**config.mk**
```make
export PLATFORM = ihp-sg13g2
export DESIGN_NAME = expr_checker_arb_flat
export DESIGN_NICKNAME = d
export VERILOG_FILES = /design/src/rtl/expr_pkg.sv /design/src/rtl/expr_checker_arb_if.sv /design/src/rtl/expr_fsm.sv /design/src/rtl/expr_checker_arb.sv /design/src/flat_wrapper.sv
export SDC_FILE = /design/constraint.sdc
export NUM_CORES = 1
export LEC_CHECK = 0
export BUFFER_PORTS_ARGS = -buffer_cell sg13g2_buf_2
export CORE_MARGIN = 22
export CORE_UTILIZATION = 53
export DETAILED_ROUTE_END_ITERATION = 10
export GPL_TIMING_DRIVEN = 0
export MAX_ROUTING_LAYER = Metal4
export PLACE_DENSITY_LB_ADDON = 0.15
export SLEW_MARGIN = 20
export SYNTH_ARGS = -nofsm -noshare
export SYNTH_HDL_FRONTEND = slang
export SYNTH_SLANG_ARGS = --single-unit
```
**constraint.sdc**
```tcl
create_clock -name clk -period 1.34 [get_ports clk]
set_input_delay 0.268 -clock clk [delete_from_list [all_inputs] [get_ports clk]]
set_output_delay 0.268 -clock clk [all_outputs]
set_load 0.05 [all_outputs]
```
**src/rtl/expr_pkg.sv**
```systemverilog
// Shared constants and state types for the two-source ASCII expression checker.
package expr_pkg;

  localparam logic [7:0] TERM_DEF = 8'h3B;  // ';'
  localparam logic [7:0] CH_0     = 8'h30;
  localparam logic [7:0] CH_9     = 8'h39;
  localparam logic [7:0] CH_ADD   = 8'h2B;
  localparam logic [7:0] CH_SUB   = 8'h2D;
  localparam logic [7:0] CH_MUL   = 8'h2A;
  localparam logic [7:0] CH_DIV   = 8'h2F;

  typedef enum logic [1:0] {START, DIGIT, OP, ERR} chk_state_t;
  typedef enum logic       {IDLE, OWN}             arb_state_t;

  function automatic logic is_digit(input logic [7:0] c);
    return (c >= CH_0) && (c <= CH_9);
  endfunction

  function automatic logic is_op(input logic [7:0] c);
    return (c == CH_ADD) || (c == CH_SUB) || (c == CH_MUL) || (c == CH_DIV);
  endfunction

endpackage

```
**src/rtl/expr_checker_arb_if.sv**
```systemverilog
// Character-source handshakes and result bus of the shared expression checker.
interface expr_checker_arb_if #(parameter int LEN_W = 4);
  logic             s0_valid;
  logic [7:0]       s0_char;
  logic             s0_ready;
  logic             s1_valid;
  logic [7:0]       s1_char;
  logic             s1_ready;
  logic             busy;
  logic             res_valid;
  logic             res_ok;
  logic             res_abort;
  logic             res_src;
  logic [LEN_W-1:0] res_len;

  modport master (
    output s0_valid, s0_char, s1_valid, s1_char,
    input  s0_ready, s1_ready, busy, res_valid, res_ok, res_abort, res_src, res_len
  );

  modport slave (
    input  s0_valid, s0_char, s1_valid, s1_char,
    output s0_ready, s1_ready, busy, res_valid, res_ok, res_abort, res_src, res_len
  );
endinterface

```
**src/rtl/expr_fsm.sv**
```systemverilog
// Syntax checker for "digit (op digit)*" expressions, one character per step.
module expr_fsm
  import expr_pkg::*;
(
  input  logic       clk,
  input  logic       clr,
  input  logic       step,
  input  logic [7:0] ch,
  input  logic       restart,
  output chk_state_t state
);

  // NOTE: sequential state uses non-blocking assignments so every register
  // samples pre-edge values regardless of block evaluation order.
  always_ff @(posedge clk or posedge clr) begin
    if (clr) begin
      state <= START;
    end else if (restart) begin
      state <= START;
    end else if (step) begin
      unique case (state)
        START: state <= is_digit(ch) ? DIGIT : ERR;
        DIGIT: state <= is_op(ch)    ? OP    : ERR;
        OP:    state <= is_digit(ch) ? DIGIT : ERR;
        ERR:   state <= ERR;
      endcase
    end
  end

endmodule

```
**src/rtl/expr_checker_arb.sv**
```systemverilog
// Two-source arbiter around one expression checker: an owner keeps the checker
// for a whole expression, ownership alternates on ties, one result per expression.
module expr_checker_arb
  import expr_pkg::*;
#(
  parameter int         MAX_LEN = 15,
  parameter int         LEN_W   = 4,
  parameter int         TIMEOUT = 16,
  parameter logic [7:0] TERM    = TERM_DEF
)(
  input  logic               clk,
  input  logic               clr,
  expr_checker_arb_if.slave  bus
);

  localparam int TW = $clog2(TIMEOUT + 1);

  arb_state_t       state;
  chk_state_t       chk;
  logic             owner;
  logic             last_grant;
  logic [LEN_W-1:0] len;
  logic [TW-1:0]    timer;

  logic       cur_valid;
  logic [7:0] cur_char;
  logic       accept;
  logic       is_term;
  logic       step;
  logic       timeout_hit;
  logic       restart;

  always_comb begin
    cur_valid = owner ? bus.s1_valid : bus.s0_valid;
    cur_char  = owner ? bus.s1_char  : bus.s0_char;
  end

  assign accept      = (state == OWN) && cur_valid;
  assign is_term     = (cur_char == TERM);
  assign step        = accept && !is_term;
  assign timeout_hit = (state == OWN) && !cur_valid && (timer == TW'(TIMEOUT - 1));
  assign restart     = (accept && is_term) || timeout_hit;

  // Readies decode registered state only, so no valid->ready combinational path.
  assign bus.s0_ready = (state == OWN) && !owner;
  assign bus.s1_ready = (state == OWN) &&  owner;
  assign bus.busy     = (state == OWN);

  expr_fsm u_fsm (
    .clk     (clk),
    .clr     (clr),
    .step    (step),
    .ch      (cur_char),
    .restart (restart),
    .state   (chk)
  );

  always_ff @(posedge clk or posedge clr) begin
    if (clr) begin
      state         <= IDLE;
      owner         <= 1'b0;
      last_grant    <= 1'b1;
      len           <= '0;
      timer         <= '0;
      bus.res_valid <= 1'b0;
      bus.res_ok    <= 1'b0;
      bus.res_abort <= 1'b0;
      bus.res_src   <= 1'b0;
      bus.res_len   <= '0;
    end else begin
      bus.res_valid <= 1'b0;
      case (state)
        IDLE: begin
          len   <= '0;
          timer <= '0;
          if (bus.s0_valid || bus.s1_valid) begin
            owner <= (bus.s0_valid && bus.s1_valid) ? !last_grant : bus.s1_valid;
            state <= OWN;
          end
        end
        OWN: begin
          if (restart) begin
            bus.res_valid <= 1'b1;
            bus.res_ok    <= accept && (chk == DIGIT);
            bus.res_abort <= timeout_hit;
            bus.res_src   <= owner;
            bus.res_len   <= len;
            last_grant    <= owner;
            len           <= '0;
            timer         <= '0;
            state         <= IDLE;
          end else if (accept) begin
            timer <= '0;
            if (len != LEN_W'(MAX_LEN)) len <= len + 1'b1;
          end else begin
            timer <= timer + 1'b1;
          end
        end
        default: state <= IDLE;
      endcase
    end
  end

endmodule
```
**src/flat_wrapper.sv**
```systemverilog
// flat-port wrapper written by rule: the top's interface ports become plain ports
module expr_checker_arb_flat import expr_pkg::*;
#(
  parameter int         MAX_LEN = 15,
  parameter int         LEN_W   = 4,
  parameter int         TIMEOUT = 16,
  parameter logic [7:0] TERM    = TERM_DEF
)
  (clk, clr, bus_s0_valid, bus_s0_char, bus_s1_valid, bus_s1_char, bus_s0_ready, bus_s1_ready, bus_busy, bus_res_valid, bus_res_ok, bus_res_abort, bus_res_src, bus_res_len);
  expr_checker_arb_if #(.LEN_W(LEN_W)) bus_i ();
  input  logic clk;
  input  logic clr;
  input wire logic [$bits(bus_i.s0_valid)-1:0] bus_s0_valid;
  input wire logic [$bits(bus_i.s0_char)-1:0] bus_s0_char;
  input wire logic [$bits(bus_i.s1_valid)-1:0] bus_s1_valid;
  input wire logic [$bits(bus_i.s1_char)-1:0] bus_s1_char;
  output wire logic [$bits(bus_i.s0_ready)-1:0] bus_s0_ready;
  output wire logic [$bits(bus_i.s1_ready)-1:0] bus_s1_ready;
  output wire logic [$bits(bus_i.busy)-1:0] bus_busy;
  output wire logic [$bits(bus_i.res_valid)-1:0] bus_res_valid;
  output wire logic [$bits(bus_i.res_ok)-1:0] bus_res_ok;
  output wire logic [$bits(bus_i.res_abort)-1:0] bus_res_abort;
  output wire logic [$bits(bus_i.res_src)-1:0] bus_res_src;
  output wire logic [$bits(bus_i.res_len)-1:0] bus_res_len;
  assign bus_i.s0_valid = bus_s0_valid;
  assign bus_i.s0_char = bus_s0_char;
  assign bus_i.s1_valid = bus_s1_valid;
  assign bus_i.s1_char = bus_s1_char;
  assign bus_s0_ready = bus_i.s0_ready;
  assign bus_s1_ready = bus_i.s1_ready;
  assign bus_busy = bus_i.busy;
  assign bus_res_valid = bus_i.res_valid;
  assign bus_res_ok = bus_i.res_ok;
  assign bus_res_abort = bus_i.res_abort;
  assign bus_res_src = bus_i.res_src;
  assign bus_res_len = bus_i.res_len;
  expr_checker_arb #(.MAX_LEN(MAX_LEN), .LEN_W(LEN_W), .TIMEOUT(TIMEOUT), .TERM(TERM)) u_core (.clk(clk), .clr(clr), .bus(bus_i));
endmodule
```
# --- After elaboration in Yosys (flattened, before gate mapping) ---
# Index checks and enable logic that the tools add are counted.
# Widths: inputs -> output; s select.
word_totals:
  ff_bits: 22
  out_inout_bits: 11
  wordCells: 73
op_classes:
  addsub: 2
  magnitude_cmp: 2
  n_eq_ne: 12
  muxes: 20
  bitwise: 1
  n_reduce_logical: 25
ops:
  columns: ["op", "n"]
  rows:
  - ["$eq 8x6->1 const B", 5]
  - ["$mux 4", 3]
  - ["$logic_and 1x1->1", 10]
  - ["$mux 5", 2]
  - ["$pmux 5 s2", 1]
  - ["$ge 8x6->1 const B", 1]
  - ["$le 8x6->1 const B", 1]
  - ["$mux 8", 1]
  - ["$pmux 4 s2", 1]
  - ["$mux 1", 7]
  - ["$mux 2", 3]
  - ["$ne 3x3->1 const B", 2]
  - ["$pmux 2 s3", 1]
  - ["$reduce_and 2->1", 3]
  - ["$add 5x1->5 const B", 1]
  - ["$eq 5x4->1 const B", 1]
  - ["$logic_or 1x1->1", 5]
  - ["$add 4x1->4 const B", 1]
  - ["$eq 2x2->1 const B", 2]
  - ["$logic_not 1->1", 4]
  - ["$ne 4x4->1 const B", 1]
  - ["$eq 2x1->1 const B", 1]
  - ["$logic_not 2->1", 1]
  - ["$pmux 1 s2", 1]
  - ["3 further kinds", 3]

# --- Logic depth before layout (Yosys ltp) ---
# Gate-level depths: netlist (run 1).
logic_depth:
  depth_word: 9
  depth_mapped: 7

# --- By module ---
# Synthesis (run 1) repeated with hierarchy kept, for this count alone.
unflattened:
  cells_unflattened: 119
  hier_area_um2: 2135.5
by_module_without_submodules:
  columns: ["module", "instances", "cells_each", "area_per_inst_um2", "seq_area_each_um2"]
  rows:
  - ["expr_checker_arb", 1, 102, 1894.2, 979.8]
  - ["expr_fsm", 1, 17, 241.3, 98.0]

# --- Worst setup path after synthesis (run 1) ---
# OpenSTA, ideal clock, no wires.
synth_timing:
  path_type: "register to register"
  startpoint: "register u_core.state, in the netlist u_core.bus.busy"
  endpoint: "register u_core.bus.res_len[0] (netlist name)"
  setup_time_ns: 0.121
  arrival_time_ns: 1.356
  required_time_ns: 1.219
  path_slack_ns: -0.136
  stages_incl_launch_ff: 8
  path_buffers: 2
  path_cell_list: "dfrbpq_1 buf_8 nor2b_2 nand3_1 a221oi_1 buf_4 nor2_2 mux2_1"
synth_via:
  elab_chain_cells: 4
  word_cells_on_any_way: 6
synth_lines:
  columns: ["item", "line", "text"]
  rows:
  - ["start, declared", "expr_checker_arb.sv:18", "arb_state_t state;"]
  - ["start signal, assigned", "expr_checker_arb.sv:60", "state <= IDLE;"]
  - ["start signal, assigned", "expr_checker_arb.sv:78", "state <= OWN;"]
  - ["start signal, assigned", "expr_checker_arb.sv:91", "state <= IDLE;"]
  - ["$logic_and 1x1->1, on equally long branches", "expr_checker_arb.sv:38, expr_checker_arb.sv:41", null]
  - ["$logic_and 1x1->1, on equally long branches", "expr_checker_arb.sv:42, expr_checker_arb.sv:41", null]
  - ["$logic_or 1x1->1", "expr_checker_arb.sv:42", "assign restart = (accept && is_term) || timeout_hit;"]
  - ["$reduce_and 2->1 (no line) *", null, null]
# Mark *: on every way between the ends. The rest lies on a longest branch, timed or not.
# A chain may end at the register's enable or synchronous reset.

# --- Worst setup path in the final report (run 1) ---
layout_timing:
  startpoint: "register u_core.owner"
  endpoint: "register u_core.bus.res_len[1] (netlist name)"
layout_via:
  elab_chain_cells: 6
  word_cells_on_any_way: 10
layout_lines:
  columns: ["item", "line", "text"]
  rows:
  - ["start, declared", "expr_checker_arb.sv:20", "logic owner;"]
  - ["start signal, assigned", "expr_checker_arb.sv:77", "owner <= (bus.s0_valid && bus.s1_valid) ? !last_grant : bus.s1_valid;"]
  - ["branches (longest 4 deep; another with $mux 8)", null, null]
  - ["$logic_or 1x1->1 *", "expr_checker_arb.sv:42", null]
  - ["$reduce_and 2->1 (no line) *", null, null]
# Mark *: on every way between the ends.

==> flow_summary.json, run 1 <==
{
  "syn2layout_area_growth_pct": 21.3,
  "via_per_inst": 5.88,
  "slew_viol_final": 0,
  "dieArea_sq_mm": 0.0117,
  "firstDrtPassIters": 4,
  "nNetsFinal": 199,
  "layout_min_cycle_time_ps": 1270,
  "die_h_um": 108,
  "gp_congestion": 0.690,
  "core-area_sq_mm": 0.00386,
  "rsz0062_at_grt": "yes",
  "p_per_area_mw_per_mm2": 625,
  "num_vias": 1059,
  "ys_seq_elements": 22,
  "timing.rr.end": "u_core.bus.res_len[1]",
  "grt_pass1_wl_um": 6710,
  "ir_drop_mv": 4.68,
  "hp-start": "u_core.timer[4]",
  "clock-sinks": 22,
  "drtIter0Drc": 64,
  "syn_area_per_cell_sq_um": 17.4,
  "tightest_slew_ps": 220,
  "antenna_left": 0,
  "slowest_stage": "dfrbpq_2",
  "syn-num-nets": 145,
  "initial_core_util": 0.564,
  "dpl.cell_count": 161,
  "setup_viol": 0,
  "cts_tree": "built",
  "fin_cells": 180,
  "crit_chain": "nor2b_2, nand4_1, a221oi_1, buf_4, buf_8, nor2_2, mux2_1",
  "hold_path_end": "u_core.timer[4]",
  "drt-metal2-wl_um": 2330,
  "reg2reg_slack_ps": 70,
  "crit_arrival_ps": 1360,
  "drive_gt1_frac": 0.283,
  "worstSetupEndpointType": "flop",
  "synth_area_sq_mm": 0.00218,
  "cts.clk_slew.worst_paths_ps": 70,
  "taps": 0,
  "synth-warning-count": 1,
  "grtUsageTotal": 0.0726,
  "critPathRequiredTime_ps": 1430,
  "fmax_mhz": 785,
  "cts_root_buf": "buf_2",
  "reg2regPathDepth": 7,
  "maxCapViolCount": 0,
  "skew_ps": 5.65,
  "status": "completed",
  "crit_type": "reg2reg",
  "synth.distinct_cells": 30,
  "hp-class": "reg2reg",
  "clk_path_buf_depth": 2,
  "grt_max_degree": 9,
  "clkLatencyLatePin_ps": 200,
  "layout.cells.most_common_list": "buf_2, dfrbpq_1, buf_1",
  "min_period_over_period": 0.950,
  "final_common_cell": "buf_2",
  "cp-start-kind": "flop",
  "whs_ps": 276,
  "p_leak_nw": 91.5,
  "fp.dieW_um": 108,
  "whs_path_depth": 2,
  "wl_metal3_um": 1870,
  "cts_buffers": 5,
  "synth_cells": 125,
  "htreeDepth": 2,
  "grt_pass1_vias": 1093,
  "drc": 0,
  "tns_ps": 0,
  "wl_metal4_um": 120,
  "maxSlewHeadroom": 0.912,
  "port_buffers": 30,
  "drv_fanout": 0,
  "gr-total-overflow": 0,
  "wl_per_cell_um": 24.0,
  "power_w": 0.00165,
  "slowest_delay_ps": 230,
  "antenna_found_initial": 0,
  "n_antenna_cell": 0,
  "hold_viol_final": 0,
  "dpl.hpwl_um": 3300,
  "row_count": 16,
  "yosysSeqAreaShare": 0.495,
  "ioPinCount": 31,
  "r2r-start": "u_core.owner",
  "routed_wl_um": 4320,
  "cp_max_fo": 7
}
==> cell type report <==
cell class | count | area, sq um
timing repair buffer | 49 | 459
buffer | 3 | 38.1
clock buffer | 6 | 52.6
multi-input combinational | 91 | 956
fill | 195 | 1220
clock inverter | 2 | 10.9
sequential | 22 | 1080
inverter | 7 | 43.5
==> cells by family after synthesis <==
kind of cell,share of synthesized area
flops,0.495
mux,0.0758
compound gates,0.0858
xor+xnor,0.0200
buf+inv,0.0675
simple gates,0.256
==> what timing repair did <==
action	in CTS	in global routing
hold buffers	0	0
setup buffers	4	9
setup endpoints to repair	15	6
gates resized for setup	12	0
pin swaps	4	3
==> synthesized netlist by cell type <==
master / instances / share of area
buf_2: 1 / 0.0042
nor3_1: 6 / 0.025
nor2_2: 3 / 0.015
nand4_1: 6 / 0.030
buf_16: 1 / 0.021
inv_2: 1 / 0.0033
nand2b_1: 6 / 0.025
nand3b_1: 2 / 0.012
a21oi_1: 9 / 0.038
and2_1: 2 / 0.0083
a21o_1: 3 / 0.018
or2_1: 2 / 0.0083
dfrbpq_1: 22 / 0.50
buf_8: 1 / 0.011
nor2b_1: 2 / 0.0083
nor2_1: 8 / 0.027
nand2_1: 10 / 0.033
and3_1: 1 / 0.0058
mux2_1: 8 / 0.067
or3_2: 1 / 0.0067
nor2b_2: 1 / 0.0058
xor2_1: 2 / 0.013
mux2_2: 1 / 0.0092
a22oi_1: 1 / 0.0050
a221oi_1: 2 / 0.013
o21ai_1: 3 / 0.013
nand3_1: 11 / 0.046
xnor2_1: 1 / 0.0067
inv_1: 6 / 0.015
buf_4: 2 / 0.013
==> state kept, by name, indices dropped and copies added (netlist names) <==
register              count
u_core.bus.busy           1
u_core.bus.res_src        1
u_core.len                4
u_core.bus.res_ok         1
u_core.owner              1
u_core.bus.res_len        4
u_core.timer              5
u_core.bus.res_abort      1
u_core.last_grant         1
u_core.u_fsm.state        2
u_core.bus.res_valid      1
==> routing by layer <==
metal | vias up | share of wire | GRT usage
Metal2 | 467 | 0.54 | 0.137
Metal4 | 0 | 0.028 | 0.00121
Metal5 | - | 0 | -
Metal1 | 562 | - | -
Metal3 | 30 | 0.43 | 0.0776
==> through the flow <==
step / worst slack (ps) / utilization / cell area (sq um)
floorplan: -19.4 / - / 2180
global placement: 30.8 / 0.635 / 2450
detailed placement: -320 / 0.646 / 2490
CTS: 27.8 / 0.673 / 2600
global route: -27.5 / 0.684 / 2640
finish: 66.8 / 0.684 / 2640
==> how the worst max path moves through the flow <==
stage / startpoint / end / slack, ps / depth (start not counted)
finish: u_core.owner / u_core.bus.res_len[1] / 70 / 7
floorplan: u_core.bus.busy / u_core.bus.res_len[0] / -20 / 7
global route: u_core.owner / u_core.u_fsm.state[0] / -30 / 8
CTS: u_core.bus.busy / u_core.bus.res_len[1] / 30 / 9
detailed placement: u_core.owner / u_core.bus.res_len[1] / -320 / 9
global placement: bus_s1_char[6] / u_core.bus.res_len[1] / 30 / 7
==> worst max-delay path: cells and delay by family (launching register included) <==
kind | cells | cell delay, ps
multiplexers | 1 | 160
AO/OA/AOI/OAI | 1 | 190
AND/OR/NAND/NOR | 3 | 370
flip-flops | 1 | 230
buffers and inverters | 2 | 210
==> power by group <==
part           switching (W)  total, W  internal, W
clock network       0.000136  0.000223    0.0000873
logic               0.000180  0.000341     0.000161
registers          0.0000727   0.00109      0.00102
total               0.000388   0.00165      0.00126
No activity file was read; power rests on OpenSTA's default activity.
==> run 2, diff against run 1 <==
--- a/config.mk
+++ b/config.mk
@@ -5,6 +5,7 @@
 export SDC_FILE = /design/constraint.sdc
 export NUM_CORES = 1
 export LEC_CHECK = 0
+export ABC_AREA = 1
 export BUFFER_PORTS_ARGS = -buffer_cell sg13g2_buf_2
 export CORE_MARGIN = 22
 export CORE_UTILIZATION = 53
==> flow_summary.json, run 2 <==
{
  "top_regs": "u_core.timer (5), u_core.bus.res_len (4), u_core.len (4)",
  "min_period_over_period": 0.942,
  "fin_area_sq_mm": 0.00256,
  "ioPinCount": 31,
  "p_per_area_mw_per_mm2": 893,
  "routed_wl_um": 3940,
  "cp-start-kind": "flop",
  "core-area_sq_mm": 0.00380,
  "grt_pass1_vias": 1082,
  "drc": 0,
  "status": "completed",
  "cts_tree": "built",
  "wl_per_cell_um": 20.2,
  "fmax_mhz": 792,
  "power_w": 0.00229,
  "endpoint": "u_core.bus.res_src",
  "layout_min_cycle_time_ps": 1260,
  "syn2layout_area_growth_pct": 20.6,
  "final_common_cell": "buf_2",
  "fillCellCount": 197,
  "gr-total-overflow": 0,
  "crit_arrival_ps": 1340,
  "clkLatencyLatePin_ps": 200,
  "synth_cells": 146,
  "port_buffers": 30,
  "crit_type": "reg2reg",
  "yosysSeqAreaShare": 0.507,
  "crit_start": "u_core.owner",
  "initial_core_util": 0.559,
  "maxSlewHeadroom": 0.906,
  "dieArea_sq_mm": 0.0115,
  "antenna_found_initial": 0,
  "cts_buffers": 5,
  "synth_common_cells": "nand2_1, inv_1, dfrbpq_1, nor2_1, o21ai_1",
  "nNetsFinal": 215,
  "antenna_left": 0,
  "num_vias": 1016,
  "gp_congestion": 0.641,
  "grtUsageTotal": 0.0712,
  "synth_top_area_frac": 0.507,
  "hold_viol_final": 0,
  "skew_ps": 9.59,
  "tightest_slew_ps": 235,
  "largest_register_ffs": 5,
  "reg2reg_slack_ps": 80,
  "cp_max_fo": 8,
  "grt_max_degree": 9,
  "drtIter0Drc": 49,
  "ys_seq_elements": 22,
  "dpl.hpwl_um": 3240,
  "hp-class": "in2reg",
  "n_antenna_cell": 0,
  "ir_drop_mv": 5.01,
  "largest-register": "u_core.timer",
  "die_h_um": 107,
  "whs_path_depth": 3,
  "clk_path_buf_depth": 2,
  "p_leak_nw": 92.0,
  "drv_fanout": 0,
  "htreeDepth": 2,
  "via_per_inst": 5.21,
  "dpl_cell_area_sq_mm": 0.00244,
  "syn-num-nets": 166,
  "slew_viol_final": 0,
  "synth_ff_type": "dfrbpq_1",
  "reg2regPathDepth": 12,
  "maxCapViolCount": 0,
  "timing.rr.end": "u_core.bus.res_src",
  "fp.dieW_um": 107,
  "taps": 0,
  "r2r-start": "u_core.owner",
  "setup_viol": 0,
  "grt_pass1_wl_um": 6270,
  "drive_gt1_frac": 0.282,
  "row_count": 16,
  "worstSetupEndpointType": "flop",
  "critPathRequiredTime_ps": 1420,
  "layout_setup_ws_ps": 77.7,
  "layout.cells.most_common_list": "buf_2, nand2_1, inv_1",
  "yosysMostFrequentCell": "nand2_1",
  "synth-warning-count": 1,
  "firstDrtPassIters": 4,
  "pre_cts_slack_ps": -176,
  "synth.distinct_cells": 23,
  "synth_area_sq_mm": 0.00213,
  "syn_area_per_cell_sq_um": 14.6,
  "yosys-top-cells-area": "dfrbpq_1, nand2_1, o21ai_1",
  "clock-sinks": 22,
  "cts.clk_slew.worst_paths_ps": 70,
  "hp-start": "bus_s1_valid",
  "synth_area_leader_cell": "dfrbpq_1",
  "final_util": 0.674,
  "cts_root_buf": "buf_2"
}
==> run 2: changes by cell type after synthesis, sizes merged, moves of 3 or more <==
cell | previous run | this run
a21oi | 9 | 2
buf | 5 | 2
inv | 7 | 25
mux2 | 9 | 2
nand2 | 10 | 34
nand3 | 11 | 6
nand4 | 6 | 2
nor2 | 11 | 19
o21ai | 3 | 15
==> run 2: worst min-delay path by stage <==
| stage | to | slack [ps] |
|---|---|---|
| floorplan | u_core.timer[0] | 240 |
| global placement | u_core.timer[0] | 260 |
| detailed placement | u_core.timer[0] | 270 |
| global route | u_core.owner | 270 |
| finish | u_core.owner | 270 |
| CTS | u_core.owner | 260 |
==> run 2: logic make-up (layout without fill, tap and decap cells) <==
family / count (synthesis) / count (layout) / synth area share
simple gates: 74 / 74 / 0.289
buf+inv: 27 / 76 / 0.0853
flops: 22 / 22 / 0.507
compound gates: 18 / 18 / 0.0811
xor+xnor: 3 / 3 / 0.0205
mux: 2 / 2 / 0.0171
==> run 2: worst max-delay path, stage by stage, from the launching register on <==
cell and delay, ps:
dfrbpq_2 210, buf_8 80, buf_4 90, nand2_2 50, nand2_1 70, nor2b_2 110, nand2_1 50, nor2b_2 40
nor2_1 90, buf_4 130, buf_4 110, nand2_1 60, o21ai_1 40
==> run 2: metal layers <==
metal,routed length (um),track usage,up-vias,part of all wire
Metal1,-,-,567,-
Metal2,2360,0.138,435,0.60
Metal3,1530,0.0741,14,0.39
Metal4,47,0,0,0.012
Metal5,0,-,-,0
==> run 2: cell type report <==
class / count / area [sq um] / share of cell area
Clock buffer: 5 / 45.4 / 0.0177
Sequential cell: 22 / 1080 / 0.421
Buffer: 2 / 38.1 / 0.0149
Inverter: 25 / 143 / 0.0559
Clock inverter: 2 / 10.9 / 0.00425
Multi-Input combinational cell: 97 / 871 / 0.340
Timing Repair Buffer: 42 / 376 / 0.146
==> run 2: power breakdown <==
part	switching (W)	internal, W
logic	0.000513	0.000313
registers	0.0000928	0.00115
clock network	0.000138	0.0000791
total	0.000744	0.00155
==> run 2: repair_timing <==
action / 4_1_cts / 5_1_grt
endpoints found under the setup margin: 12 / 9
setup buffers: 1 / 5
gates cloned: 0 / 0
resized for setup: 3 / 4
hold buffers: 0 / 0
pin swaps: 0 / 3
endpoints found under the hold margin: 0 / 0
==> run 2: through the flow <==
step / hold slack [ps] / std cells / setup TNS (ps)
final: 271 / 195 / 0
after floorplan: 245 / 146 / 0
after global routing: 271 / 195 / -0.0383
after detailed placement: 267 / 182 / -1140
after CTS: 264 / 190 / 0
after global placement: 256 / 176 / 0
